File: src/rtl/seq_divider.sv
// Restoring divider, one quotient bit per clock; done N clocks after start (1 clock on divide-by-zero).
// No backpressure: start is ignored while busy or finishing; results hold until the next accepted start.
module seq_divider #(
    parameter int N      = 32,
    parameter bit SIGNED = 1'b0
) (
    input  logic         clk,
    input  logic         rst,
    input  logic         start,
    input  logic [N-1:0] dividend,
    input  logic [N-1:0] divisor,
    output logic [N-1:0] quotient,
    output logic [N-1:0] remainder,
    output logic         busy,
    output logic         done,
    output logic         div_by_zero
);

    localparam int CW = $clog2(N + 1);

    typedef enum logic [1:0] {
        IDLE   = 2'd0,
        RUN    = 2'd1,
        FINISH = 2'd2
    } state_t;

    state_t        state;
    state_t        state_nxt;

    logic [CW-1:0] count;
    logic [N-1:0]  acc;       // dividend bits leave at the top, quotient bits enter at the bottom
    logic [N:0]    rem;
    logic [N-1:0]  dsr_mag;
    logic [N-1:0]  dvd_raw;
    logic          neg_q;
    logic          neg_r;
    logic          zero_dsr;

    logic [N-1:0]  dvd_mag_in;
    logic [N-1:0]  dsr_mag_in;
    logic [N:0]    rem_sh;
    logic [N+1:0]  diff;
    logic          q_bit;
    logic [N:0]    rem_nxt;
    logic [N-1:0]  acc_nxt;
    logic          last;
    logic [N-1:0]  q_fix;
    logic [N-1:0]  r_fix;

    always_comb begin
        dvd_mag_in = (SIGNED && dividend[N-1]) ? -dividend : dividend;
        dsr_mag_in = (SIGNED && divisor[N-1])  ? -divisor  : divisor;

        // One extra guard bit keeps the trial-subtraction sign even for full-scale divisors.
        rem_sh  = {rem[N-1:0], acc[N-1]};
        diff    = {1'b0, rem_sh} - {2'b00, dsr_mag};
        q_bit   = ~diff[N+1];
        rem_nxt = q_bit ? diff[N:0] : rem_sh;
        acc_nxt = {acc[N-2:0], q_bit};
        last    = (count == CW'(N - 1));

        q_fix   = neg_q ? -acc_nxt : acc_nxt;
        r_fix   = neg_r ? -rem_nxt[N-1:0] : rem_nxt[N-1:0];
    end

    always_ff @(posedge clk or posedge rst) begin
        if (rst) begin
            state <= IDLE;
        end else begin
            state <= state_nxt;
        end
    end

    always_comb begin
        state_nxt = state;
        busy      = 1'b0;
        done      = 1'b0;
        case (state)
            IDLE: begin
                if (start) begin
                    state_nxt = RUN;
                end
            end
            RUN: begin
                busy = 1'b1;
                if (zero_dsr || last) begin
                    state_nxt = FINISH;
                end
            end
            FINISH: begin
                done      = 1'b1;
                state_nxt = IDLE;
            end
            default: begin
                state_nxt = IDLE;
            end
        endcase
    end

    always_ff @(posedge clk or posedge rst) begin
        if (rst) begin
            count       <= '0;
            acc         <= '0;
            rem         <= '0;
            dsr_mag     <= '0;
            dvd_raw     <= '0;
            neg_q       <= 1'b0;
            neg_r       <= 1'b0;
            zero_dsr    <= 1'b0;
            quotient    <= '0;
            remainder   <= '0;
            div_by_zero <= 1'b0;
        end else begin
            case (state)
                IDLE: begin
                    if (start) begin
                        count       <= '0;
                        acc         <= dvd_mag_in;
                        rem         <= '0;
                        dsr_mag     <= dsr_mag_in;
                        dvd_raw     <= dividend;
                        neg_q       <= SIGNED && (dividend[N-1] ^ divisor[N-1]);
                        neg_r       <= SIGNED && dividend[N-1];
                        zero_dsr    <= (divisor == '0);
                        div_by_zero <= 1'b0;
                    end
                end
                RUN: begin
                    if (zero_dsr) begin
                        quotient    <= '1;
                        remainder   <= dvd_raw;
                        div_by_zero <= 1'b1;
                    end else begin
                        acc   <= acc_nxt;
                        rem   <= rem_nxt;
                        count <= CW'(count + 1'b1);
                        if (last) begin
                            quotient  <= q_fix;
                            remainder <= r_fix;
                        end
                    end
                end
                default: begin
                end
            endcase
        end
    end

endmodule

File: config.mk
export PLATFORM = ihp-sg13g2
export DESIGN_NAME = seq_divider
export DESIGN_NICKNAME = d
export VERILOG_FILES = /design/src/rtl/seq_divider.sv
export SDC_FILE = /design/constraint.sdc
export NUM_CORES = 1
export LEC_CHECK = 0
export ABC_AREA = 1
export BUFFER_PORTS_ARGS = -buffer_cell sg13g2_buf_2
export CAP_MARGIN = 0
export CORE_UTILIZATION = 40
export CTS_BUF_LIST = sg13g2_buf_4 sg13g2_buf_8
export DETAILED_ROUTE_END_ITERATION = 10
export GPL_TIMING_DRIVEN = 1
export PLACE_DENSITY = 0.56
export SYNTH_ARGS = -nofsm -noshare
export SYNTH_HDL_FRONTEND = slang
export SYNTH_SLANG_ARGS = --single-unit
export TNS_END_PERCENT = 20
File: constraint.sdc
create_clock -name clk -period 11 [get_ports clk]
set_clock_uncertainty 0.1 [all_clocks]
set_input_delay 0.55 -clock clk [delete_from_list [all_inputs] [get_ports clk]]
set_output_delay 0.55 -clock clk [all_outputs]
set_load 0.01 [all_outputs]
==> out/qor.tcl, run 1 <==
set qor(status) {complete, no violations}
set qor(hp-class) {flop to flop}
set qor(total_of_hold_buffers_inserted_after_clock_tree_synthesis) 0
set qor(clkSlewWorstSetupHoldPaths_ns) 0.03
set qor(numCtsBuffers) 31
set qor(relSlewSlack) 0.8435
set qor(cts_tree) {built}
set qor(layout_min_cycle_time_ns) 3.275
set qor(first_pass_grt_wire_length_mm) 60.13
set qor(ctsResizeCount) 0
set qor(yosys.cell_types.count) 29
set qor(cts_setup_buffers) 0
set qor(synthToLayoutAreaGrowth_pct) 10.48
set qor(crit_path_max_fanout) 8
set qor(req_time_crit_path_ns) 11.05
set qor(clockRootBuffer) {buf_8}
set qor(worst_path_max_delay_cell) {buf_1}
set qor(viasPerCell) 5.633
set qor(wire_per_inst_um) 24.60
set qor(placeableCoreArea_um2) 48410
set qor(synth_area_leader_cell) {dfrbpq_1}
set qor(fp.dieH_um) 256.3
set qor(share_of_synthesized_cell_area_in_and_or_nand_and_nor_gates) 0.1981
set qor(power_leakage_uw) 1.756
set qor(seq_area_frac_synth) 0.5050
set qor(cp-start-kind) {flop}
set qor(fraction_of_the_mapped_netlist_area_in_compound_gates) 0.1661
set qor(die_area_um2) 65710
set qor(cts_max_path_buffers) 3
set qor(max-vdd-ir-drop_uv) 2778
set qor(place.gp.congestion) 0.5029
set qor(finalNetCount) 1623
set qor(antenna_cells) 0
set qor(fp.dieW_um) 256.3
set qor(number_of_warning_messages_in_the_yosys_log) 1
set qor(dr.first_iter.drc_count) 341
set qor(numPortBuffers) 133
set qor(share_of_post_route_cells_with_drive_strength_above_1) 0.1863
set qor(timing.rr.start) {rem[1]}
set qor(max_cap_viols) 0
set qor(detailed_placer_s_ending_hpwl_mm) 30.46
set qor(metal3_wirelength_mm) 18.31
set qor(first_global_vias) 9425
set qor(synth_cells) 1337
set qor(hold_violations) 0
set qor(p_switching_uw) 1103
set qor(power.switching_fraction) 0.3311
set qor(power_report.internal_total_uw) 2226
set qor(worstHoldPathCells) 2
set qor(grt_usage) 0.07663
set qor(grt_antenna_before_repair) 0
set qor(floorplan.initialDensity) 0.4048
set qor(final_antenna_net_count) 0
set qor(routed-via-count) 8771
set qor(io_pins) 134
set qor(power.combinational.fraction) 0.382
set qor(drv_slew) 0
set qor(r2r-end) {remainder[4]}
set qor(post_synth_xor_area_fraction) 0.02370
set qor(routed-wl-metal4_um) 216
set qor(max_slew.worst_pin.slew_ns) 0.3924
set qor(fanout_violations) 0
set qor(synth_area_per_cell_um2) 14.66
set qor(cellPowerDensity_nw_per_um2) 153.9
set qor(depth_of_the_most_critical_reg_to_reg_path) 39
set qor(mostFrequentLayoutCells) {o21ai_1 (286), inv_1 (208), dfrbpq_1 (202)}
set qor(worst_ep_arrival_time_ns) 3.32
set qor(hp-start) {count[3]}
set qor(report.final.setup_viol) 0
set qor(min_delay_worst_endpoint) {count[3]}
set qor(fillCellCount) 3071
set qor(clk_latency_ns) 0.27
set qor(yosys-mux-area-fraction) 0.004630
set qor(share_seq_of_total_power) 0.495
set qor(grt_max_degree) 9
set qor(yosys_register_bits) 202
set qor(critical_path.max_stage_delay_ns) 0.24
set qor(critPathMostFrequentCell) {nand2_2}
set qor(rsz0062_at_grt) {no}
set qor(mappedNetlistArea_um2) 19600
set qor(share_of_the_clock_period_used_by_the_worst_path) 0.2978
set qor(wl_metal2_mm) 19.78
set qor(ys_dominant_reg_cell) {dfrbpq_1}
set qor(timing_worst_setup_path_type) {flop to flop}
set qor(htree_levels) 2
set qor(dpl.cell_count) 1523
set qor(gr-total-overflow) 0
set qor(setup.worst_path.start) {rem[1]}
set qor(hold_slack_ns) 0.1851
set qor(commonest_non_fill_non_tap_cell_in_the_layout) {o21ai_1}
set qor(fin_tns_setup_ns) 0
set qor(finalNonFillerCells) 1557
set qor(synth_comb_area_leader) {simple AND/OR/NAND/NOR gates}
set qor(p_clk_frac) 0.124
set qor(drc) 0
set qor(mapped_nets) 1404
set qor(clkSinkCount) 202
set qor(synth_top_cells_by_area) {dfrbpq_1 (51%), o21ai_1 (13%), nand2_1 (7.3%), nand2_2 (6.4%), inv_1 (5.8%)}
set qor(tapCellCount) 0
set qor(setup.reg_to_reg.worst_slack_ns) 7.72
set qor(nature_of_the_critical_path_endpoint) {flop}
set qor(top_cell_type_s_share_of_synthesized_area) 0.5050
set qor(detail_route.wirelength_mm) 38.30
set qor(row_count) 58
set qor(maxClockFrequency_mhz) 305.3
set qor(detailedRoute.firstPassIterationCount) 5
power by group through the flow:
stage | clock [uW] | sequential (uW) | combinational (uW)
2_1_floorplan | 0 | 1640 | 1040
5_1_grt | 446 | 1680 | 1450
6_report | 413 | 1650 | 1270
4_1_cts | 417 | 1650 | 1290
3_3_place_gp | 0 | 1660 | 1270
3_5_place_dp | 0 | 1660 | 1280
sequential cells by signal (all words and copies together), names as in the netlist:
signal / flops
quotient: 32
count: 6
zero_dsr: 1
rem: 32
state: 2
acc: 32
div_by_zero: 1
dvd_raw: 32
remainder: 32
dsr_mag: 32
cell type report:
cell class              count  area, um2  area share
clock buffers              33      778.4     0.03595
clock inverters             1      18.14   0.0008381
repair buffers            255       2092     0.09663
multi-input cells         853       7693      0.3553
inverters                 213       1172     0.05414
flip-flops and latches    202       9896      0.4571
worst max-delay path by stage:
stage                    to  slack, ns  cells past startpoint
2_1_floorplan        acc[0]       6.72                      1
3_3_place_gp   remainder[5]       7.80                     39
3_5_place_dp   remainder[5]       7.74                     39
4_1_cts        remainder[4]       7.72                     39
5_1_grt        remainder[2]       7.39                     39
6_report       remainder[4]       7.72                     39
kinds of logic (layout without fill, tap and decap cells):
kind of cell    count (synthesis)  count (layout)
buf+inv                       282             502
compound gates                356             356
flops                         202             202
xor+xnor                       32              32
mux                             5               5
simple gates                  460             460
routing by layer:
metal / track usage / share of wire / up-vias
Metal5: 0 / 0 / -
Metal4: 0 / 0.0056 / 0
Metal3: 0.1328 / 0.48 / 40
Metal2: 0.1776 / 0.52 / 3928
Metal1: - / - / 4803
cells in the mapped netlist (2+ instances only):
cell        n
and2_1      3
buf_1      52
nand2_1   196
nand4_1     6
nand2b_1   25
nor4_1      3
nor2b_1     6
inv_1     208
a21oi_1    62
buf_8       8
a22oi_1     4
nor3_1      2
dfrbpq_1  202
mux2_1      5
xnor2_1    15
nand3_1    12
o21ai_1   286
xor2_1     17
buf_2       3
inv_2       4
a21o_1      2
nor2_1     90
buf_16      5
nand2_2   116
through the flow:
| stage | total power [uW] | instance area, um2 | utilization | setup WS (ns) |
|---|---|---|---|---|
| floorplan | 2672 | 19600 | - | 6.718 |
| global placement | 2927 | 20850 | 0.4308 | 7.803 |
| detailed placement | 2936 | 20850 | 0.4308 | 7.743 |
| CTS | 3357 | 21650 | 0.4472 | 7.721 |
| global route | 3577 | 21650 | 0.4472 | 7.389 |
| finish | 3331 | 21650 | 0.4472 | 7.725 |
critical path: cells and delay by family, from the launching register on:
family	cells	cell delay [ns]
buf+inv	4	0.72
xor+xnor	1	0.13
simple gates	31	1.72
flops	1	0.22
compound gates	3	0.25
(Power assumes the default switching activity.)
==> run 2: changes to the inputs <==
ABC_AREA = 0   (was 1)
PLACE_DENSITY = 0.58   (was 0.56)
clock period = 2.9 ns   (was 11 ns; I/O delays follow)
==> run 2 against run 1 <==
Register-to-register slack lost 7.5 ns. Critical path type unchanged. First-iteration DRC count grew 24%. Largest power group unchanged. Sequential power grew 120%.
==> out/qor.tcl, run 2 <==
set qor(status) {complete, no violations}
set qor(dr.first_iter.drc_count) 422
set qor(max_cap_viols) 0
set qor(top_cell_type_s_share_of_synthesized_area) 0.4974
set qor(fp.dieW_um) 258.0
set qor(max_slew.worst_pin.slew_ns) 0.4508
set qor(drc) 0
set qor(setup.worst_path.start) {rem[8]}
set qor(grt_antenna_before_repair) 0
set qor(commonest_non_fill_non_tap_cell_in_the_layout) {dfrbpq_1}
set qor(maxClockFrequency_mhz) 371.7
set qor(design_area_um2) 22980
set qor(number_of_warning_messages_in_the_yosys_log) 1
set qor(finalNonFillerCells) 1492
set qor(detail_route.wirelength_mm) 44.87
set qor(post-route-worst-setup-slack_ns) 0.2094
set qor(clockRootBuffer) {buf_8}
set qor(htree_levels) 2
set qor(hold_violations) 0
set qor(fanout_violations) 0
set qor(max-vdd-ir-drop_uv) 4317
set qor(row_count) 58
set qor(grt_max_degree) 9
set qor(place.gp.congestion) 0.5104
set qor(mappedNetlistArea_um2) 19900
set qor(fillCellCount) 2903
set qor(numCtsBuffers) 31
set qor(finalNetCount) 1557
set qor(dpl.cell_count) 1391
set qor(synth_area_leader_cell) {dfrbpq_1}
set qor(layout_min_cycle_time_ns) 2.691
set qor(timing_worst_setup_path_type) {flop to flop}
set qor(ys_dominant_reg_cell) {dfrbpq_1}
set qor(detailed_placer_s_ending_hpwl_mm) 35.66
set qor(seq_area_frac_synth) 0.4974
set qor(gr-total-overflow) 0
set qor(hold_slack_ns) 0.05184
set qor(power_report.internal_total_uw) 4527
set qor(grt_usage) 0.08764
set qor(fp.dieH_um) 258.0
set qor(cts_max_path_buffers) 3
set qor(cp-start-kind) {flop}
set qor(clk_latency_ns) 0.28
set qor(setup.reg_to_reg.worst_slack_ns) 0.21
set qor(fin_tns_setup_ns) 0
set qor(mostFrequentLayoutCells) {dfrbpq_1 (202), nand2_1 (169), buf_2 (139)}
set qor(yosys_register_bits) 202
set qor(depth_of_the_most_critical_reg_to_reg_path) 13
set qor(ctsResizeCount) 0
set qor(r2r-end) {remainder[14]}
set qor(power.combinational.fraction) 0.029
set qor(first_global_vias) 10100
set qor(drv_slew) 0
set qor(share_seq_of_total_power) 0.677
set qor(post_dp_cell_area_um2) 21110
set qor(share_of_the_clock_period_used_by_the_worst_path) 0.9278
set qor(yosys.cell_types.count) 37
set qor(antenna_cells) 0
set qor(cts_tree) {built}
set qor(tapCellCount) 0
set qor(clkSlewWorstSetupHoldPaths_ns) 0.03
set qor(p_clk_frac) 0.294
set qor(routed-via-count) 9301
set qor(crit_path_max_fanout) 8
set qor(nature_of_the_critical_path_endpoint) {flop}
set qor(final_antenna_net_count) 0
set qor(synthMostInstantiatedCell) {dfrbpq_1}
set qor(relSlewSlack) 0.8202
set qor(synth_top_cells_by_area) {dfrbpq_1 (50%), nand2_1 (6.2%), o21ai_1 (5.9%), mux2_1 (5.0%), a21oi_1 (3.5%)}
set qor(req_time_crit_path_ns) 2.93
set qor(cellPowerDensity_nw_per_um2) 231.8
set qor(floorplan.initialDensity) 0.4075
set qor(worst_ep_arrival_time_ns) 2.72
set qor(numPortBuffers) 133
set qor(synth_area_per_cell_um2) 16.06
set qor(synthToLayoutAreaGrowth_pct) 15.47
set qor(timing.rr.start) {rem[8]}
set qor(pre_cts_ws_ns) 0.2028
set qor(synth_common_cells) {dfrbpq_1 (202), nand2_1 (169), o21ai_1 (130)}
set qor(report.final.setup_viol) 0
set qor(power.switching_fraction) 0.1496
set qor(first_pass_grt_wire_length_mm) 68.57
set qor(rsz0062_at_grt) {no}
set qor(detailedRoute.firstPassIterationCount) 4
set qor(power_leakage_uw) 1.742
set qor(viasPerCell) 6.234
set qor(p_switching_uw) 796.8
set qor(mapped_nets) 1306
set qor(io_pins) 134
set qor(placeableCoreArea_um2) 48830
set qor(wire_per_inst_um) 30.08
set qor(die_area_um2) 66580
set qor(hp-class) {input port to asynchronous set/reset pin}
set qor(share_of_post_route_cells_with_drive_strength_above_1) 0.1287
set qor(clkSinkCount) 202
set qor(cp-endpoint) {remainder[14]}
set qor(synth_cells) 1239
[run 2: critical path, stage by stage (launching register included)]
cell and delay (ns):
dfrbpq_1 0.26, xnor2_1 0.15, and4_1 0.22, and4_1 0.16, a22oi_1 0.14, a21oi_2 0.14
a221oi_1 0.16, o21ai_1 0.19, and3_1 0.22, buf_1 0.25, nand3_1 0.13, xnor2_1 0.21
a22oi_1 0.10, o21ai_1 0.11
[run 2: final cells by class]
cell class	count	area, um2	share of cell area
multi-input cells	884	8843	0.3849
clock buffers	33	778.4	0.03388
repair buffers	319	3155	0.1373
inverters	52	284.9	0.01240
clock inverters	2	18.14	0.0007897
flip-flops and latches	202	9896	0.4307
[run 2: kinds of logic (layout without fill, tap and decap cells)]
group                     after synthesis  count (layout)  share of synthesized area
and+or+nand+nor                       493             493                     0.2148
AOI/OAI and AO/OA                     276             276                     0.1357
xor gates and xnor gates               60              60                    0.04378
muxes                                  55              55                    0.05016
buffers and inverters                 153             406                    0.05818
DFF                                   202             202                     0.4974
[run 2: how the worst min path moves through the flow]
stage	startpoint	endpoint	slack, ns	cells after the start
2_1_floorplan	divisor[10]	dsr_mag[10]	0.14	2
3_3_place_gp	remainder[4]	remainder[4]	0.17	2
3_5_place_dp	remainder[13]	remainder[13]	0.18	2
4_1_cts	rst	quotient[26]	0.04	2
5_1_grt	rst	quotient[26]	0.04	2
6_report	rst	quotient[26]	0.05	2
[run 2: power by group through the flow]
stage	clock network (uW)	registers [uW]	logic, uW
2_1_floorplan	0	3650	33.9
3_3_place_gp	0	3640	103
3_5_place_dp	0	3640	103
4_1_cts	1570	3600	157
5_1_grt	1680	3600	169
6_report	1570	3600	155
[run 2: stage by stage]
step	power (uW)	util
6_report	5325	0.4705
5_1_grt	5447	0.4705
4_1_cts	5335	0.4701
3_5_place_dp	3743	0.4324
3_3_place_gp	3743	0.4324
2_1_floorplan	3686	-
[run 2: timing repair]
item / in CTS / in global routing
hold buffers: 64 / 0
setup endpoints to repair: 0 / 9
setup buffers: 0 / 2
hold endpoints to repair: 88 / 0
[run 2: per-layer routing]
layer	vias to the layer above	GRT usage	wire length (um)	part of all wire
Metal2	4288	0.1993	22130	0.49
Metal5	-	0	28	0.00062
Metal1	4886	-	-	-
Metal3	125	0.1548	21850	0.49
Metal4	2	0	874	0.019
==> run 3: changes to the inputs <==
BUFFER_PORTS_ARGS = -buffer_cell sg13g2_buf_4   (was -buffer_cell sg13g2_buf_2)
==> run 3 against run 2 <==
Core utilization grew 1.4 points. Flip-flop and latch count is the same. Non-clock buffer count shrank 1. Die area unchanged. Setup slack improved by 0.0019 ns. Cell area is 3.0% higher. Largest power group unchanged.
==> out/qor.tcl, run 3 (synthesis results as in run 2) <==
set qor(die_area_um2) 66580
set qor(fanout_violations) 0
set qor(drv_slew) 0
set qor(grt_max_degree) 9
set qor(share_seq_of_total_power) 0.674
set qor(req_time_crit_path_ns) 2.94
set qor(numPortBuffers) 133
set qor(fp.dieW_um) 258.0
set qor(multi_input_area_um2) 8843
set qor(max_slew.worst_pin.slew_ns) 0.5360
set qor(first_pass_grt_wire_length_mm) 68.34
set qor(antenna_cells) 0
set qor(cts_tree) {built}
set qor(max-vdd-ir-drop_uv) 10830
set qor(power.combinational.fraction) 0.033
set qor(crit_chain) {nor2b_2, nor3_2, a221oi_1, a21o_1, nand4_1, o21ai_1, o21ai_1, nand3_1, buf_1, buf_1, nor2_1, xnor2_1, o21ai_1}
set qor(share_of_the_clock_period_used_by_the_worst_path) 0.9271
set qor(worst_path_max_delay_cell) {o21ai_1}
set qor(max_cap_viols) 0
set qor(detailed_placer_s_ending_hpwl_mm) 34.81
set qor(detailedRoute.firstPassIterationCount) 6
set qor(grtUsagemetal2) 0.1941
set qor(placeableCoreArea_um2) 48830
set qor(dpl.cell_count) 1390
set qor(status) {complete, no violations}
set qor(dr.first_iter.drc_count) 396
set qor(global_route.usage.metal4) 0.001231
set qor(viasPerCell) 6.270
set qor(grt.busiest_layer) {Metal2}
set qor(row_count) 58
set qor(hp-class) {input port to asynchronous set/reset pin}
set qor(fillCellCount) 2846
set qor(r2r-end) {rem[24]}
set qor(timing.rr.start) {dsr_mag[19]}
set qor(finalNonFillerCells) 1491
set qor(cp-start-kind) {flop}
set qor(floorplan.initialDensity) 0.4075
set qor(hold_violations) 0
set qor(grt_antenna_before_repair) 0
set qor(cts_max_path_buffers) 3
set qor(cellPowerDensity_nw_per_um2) 225.7
set qor(clk_latency_ns) 0.28
set qor(rsz0062_at_grt) {no}
set qor(grt_usage) 0.08725
set qor(synthToLayoutAreaGrowth_pct) 19.00
set qor(nature_of_the_critical_path_endpoint) {flop}
set qor(io_pins) 134
set qor(sequential_cell_area_um2) 9896
set qor(clkSinkCount) 202
set qor(worst_ep_arrival_time_ns) 2.73
set qor(layout_min_cycle_time_ns) 2.689
set qor(clkSlewWorstSetupHoldPaths_ns) 0.04
set qor(commonest_non_fill_non_tap_cell_in_the_layout) {dfrbpq_1}
set qor(ctsResizeCount) 0
set qor(p_switching_uw) 797.5
set qor(place.gp.congestion) 0.5158
set qor(drc) 0
set qor(finalNetCount) 1556
set qor(depth_of_the_most_critical_reg_to_reg_path) 13
set qor(p_clk_frac) 0.293
set qor(detail_route.wirelength_mm) 44.25
set qor(crit_path_max_fanout) 8
set qor(share_of_post_route_cells_with_drive_strength_above_1) 0.1247
set qor(pre_cts_ws_ns) 0.3058
set qor(htree_levels) 2
set qor(critPathMostFrequentCell) {o21ai_1}
set qor(tapCellCount) 0
set qor(fin_tns_setup_ns) 0
set qor(post-route-worst-setup-slack_ns) 0.2113
set qor(global_route.usage.metal3) 0.1566
set qor(power_leakage_uw) 1.717
set qor(power.switching_fraction) 0.1492
set qor(routed-via-count) 9348
set qor(final_antenna_net_count) 0
set qor(first_global_vias) 10070
set qor(post_dp_cell_area_um2) 21820
set qor(fp.dieH_um) 258.0
set qor(timing_worst_setup_path_type) {flop to flop}
set qor(critical_path.max_stage_delay_ns) 0.29
set qor(crit_path_max_delay_family) {compound AO/OA/AOI/OAI gates}
set qor(clockRootBuffer) {buf_8}
set qor(numCtsBuffers) 31
set qor(mostFrequentLayoutCells) {dfrbpq_1 (202), nand2_1 (169), buf_4 (133)}
set qor(design_area_um2) 23680
set qor(relSlewSlack) 0.7862
set qor(power_report.internal_total_uw) 4545
set qor(maxClockFrequency_mhz) 371.9
set qor(gr-total-overflow) 0
set qor(report.final.setup_viol) 0
set qor(hold_slack_ns) 0.03022
set qor(wire_per_inst_um) 29.68
set qor(setup.reg_to_reg.worst_slack_ns) 0.21
set qor(worstPathBufferInverterCount) 2
==> run 3: changes by cell type in the layout (fill, tap and decap cells not counted) <==
| cell | change |
|---|---|
| buf_2 | -137 |
| inv_1 | +1 |
| inv_2 | -1 |
| buf_1 | +4 |
| buf_4 | +132 |
==> run 3: timing repair <==
action / CTS / global route
setup buffers: 0 / 2
setup endpoints to repair: 0 / 4
hold buffers: 64 / 0
hold endpoints to repair: 94 / 0
==> run 3: metal layers <==
layer / vias to the layer above / wire (um)
Metal1: 4882 / -
Metal5: - / 5
Metal3: 161 / 21740
Metal4: 4 / 811
Metal2: 4301 / 21690
==> run 3: final cells by class <==
| cell class | count | share of cell area |
|---|---|---|
| clock buffer | 33 | 0.03288 |
| sequential | 202 | 0.4180 |
| inverter | 52 | 0.01203 |
| timing repair buffer | 318 | 0.1629 |
| multi-input combinational | 884 | 0.3735 |
| clock inverter | 2 | 0.0006897 |
==> run 3: per-stage QoR <==
step,power [uW],util
5_1_grt,5476,0.4849
4_1_cts,5364,0.4845
3_3_place_gp,3763,0.4469
6_report,5344,0.4849
3_5_place_dp,3762,0.4469
2_1_floorplan,3686,-
==> run 3: worst max path at each step <==
stage                startpoint            end  depth (start not counted)
floorplan                   rst         acc[0]                          1
global placement    dsr_mag[19]  remainder[30]                         13
detailed placement  dsr_mag[19]        rem[24]                         13
CTS                 dsr_mag[19]  remainder[30]                         13
global route        dsr_mag[19]        rem[22]                         13
finish              dsr_mag[19]        rem[24]                         13
==> run 3: power groups by stage <==
stage	registers, uW	clock network, uW	logic [uW]
3_5_place_dp	3640	0	123
4_1_cts	3600	1580	178
3_3_place_gp	3640	0	123
2_1_floorplan	3650	0	33.9
6_report	3600	1570	175
5_1_grt	3600	1690	190
==> run 3: worst reg2reg max path, stage by stage, from the launching register on <==
cell and delay (ns):
dfrbpq_1 0.27, nor2b_2 0.21, nor3_2 0.09, a221oi_1 0.19
a21o_1 0.16, nand4_1 0.19, o21ai_1 0.29, o21ai_1 0.16
nand3_1 0.11, buf_1 0.21, buf_1 0.23, nor2_1 0.09
xnor2_1 0.13, o21ai_1 0.11
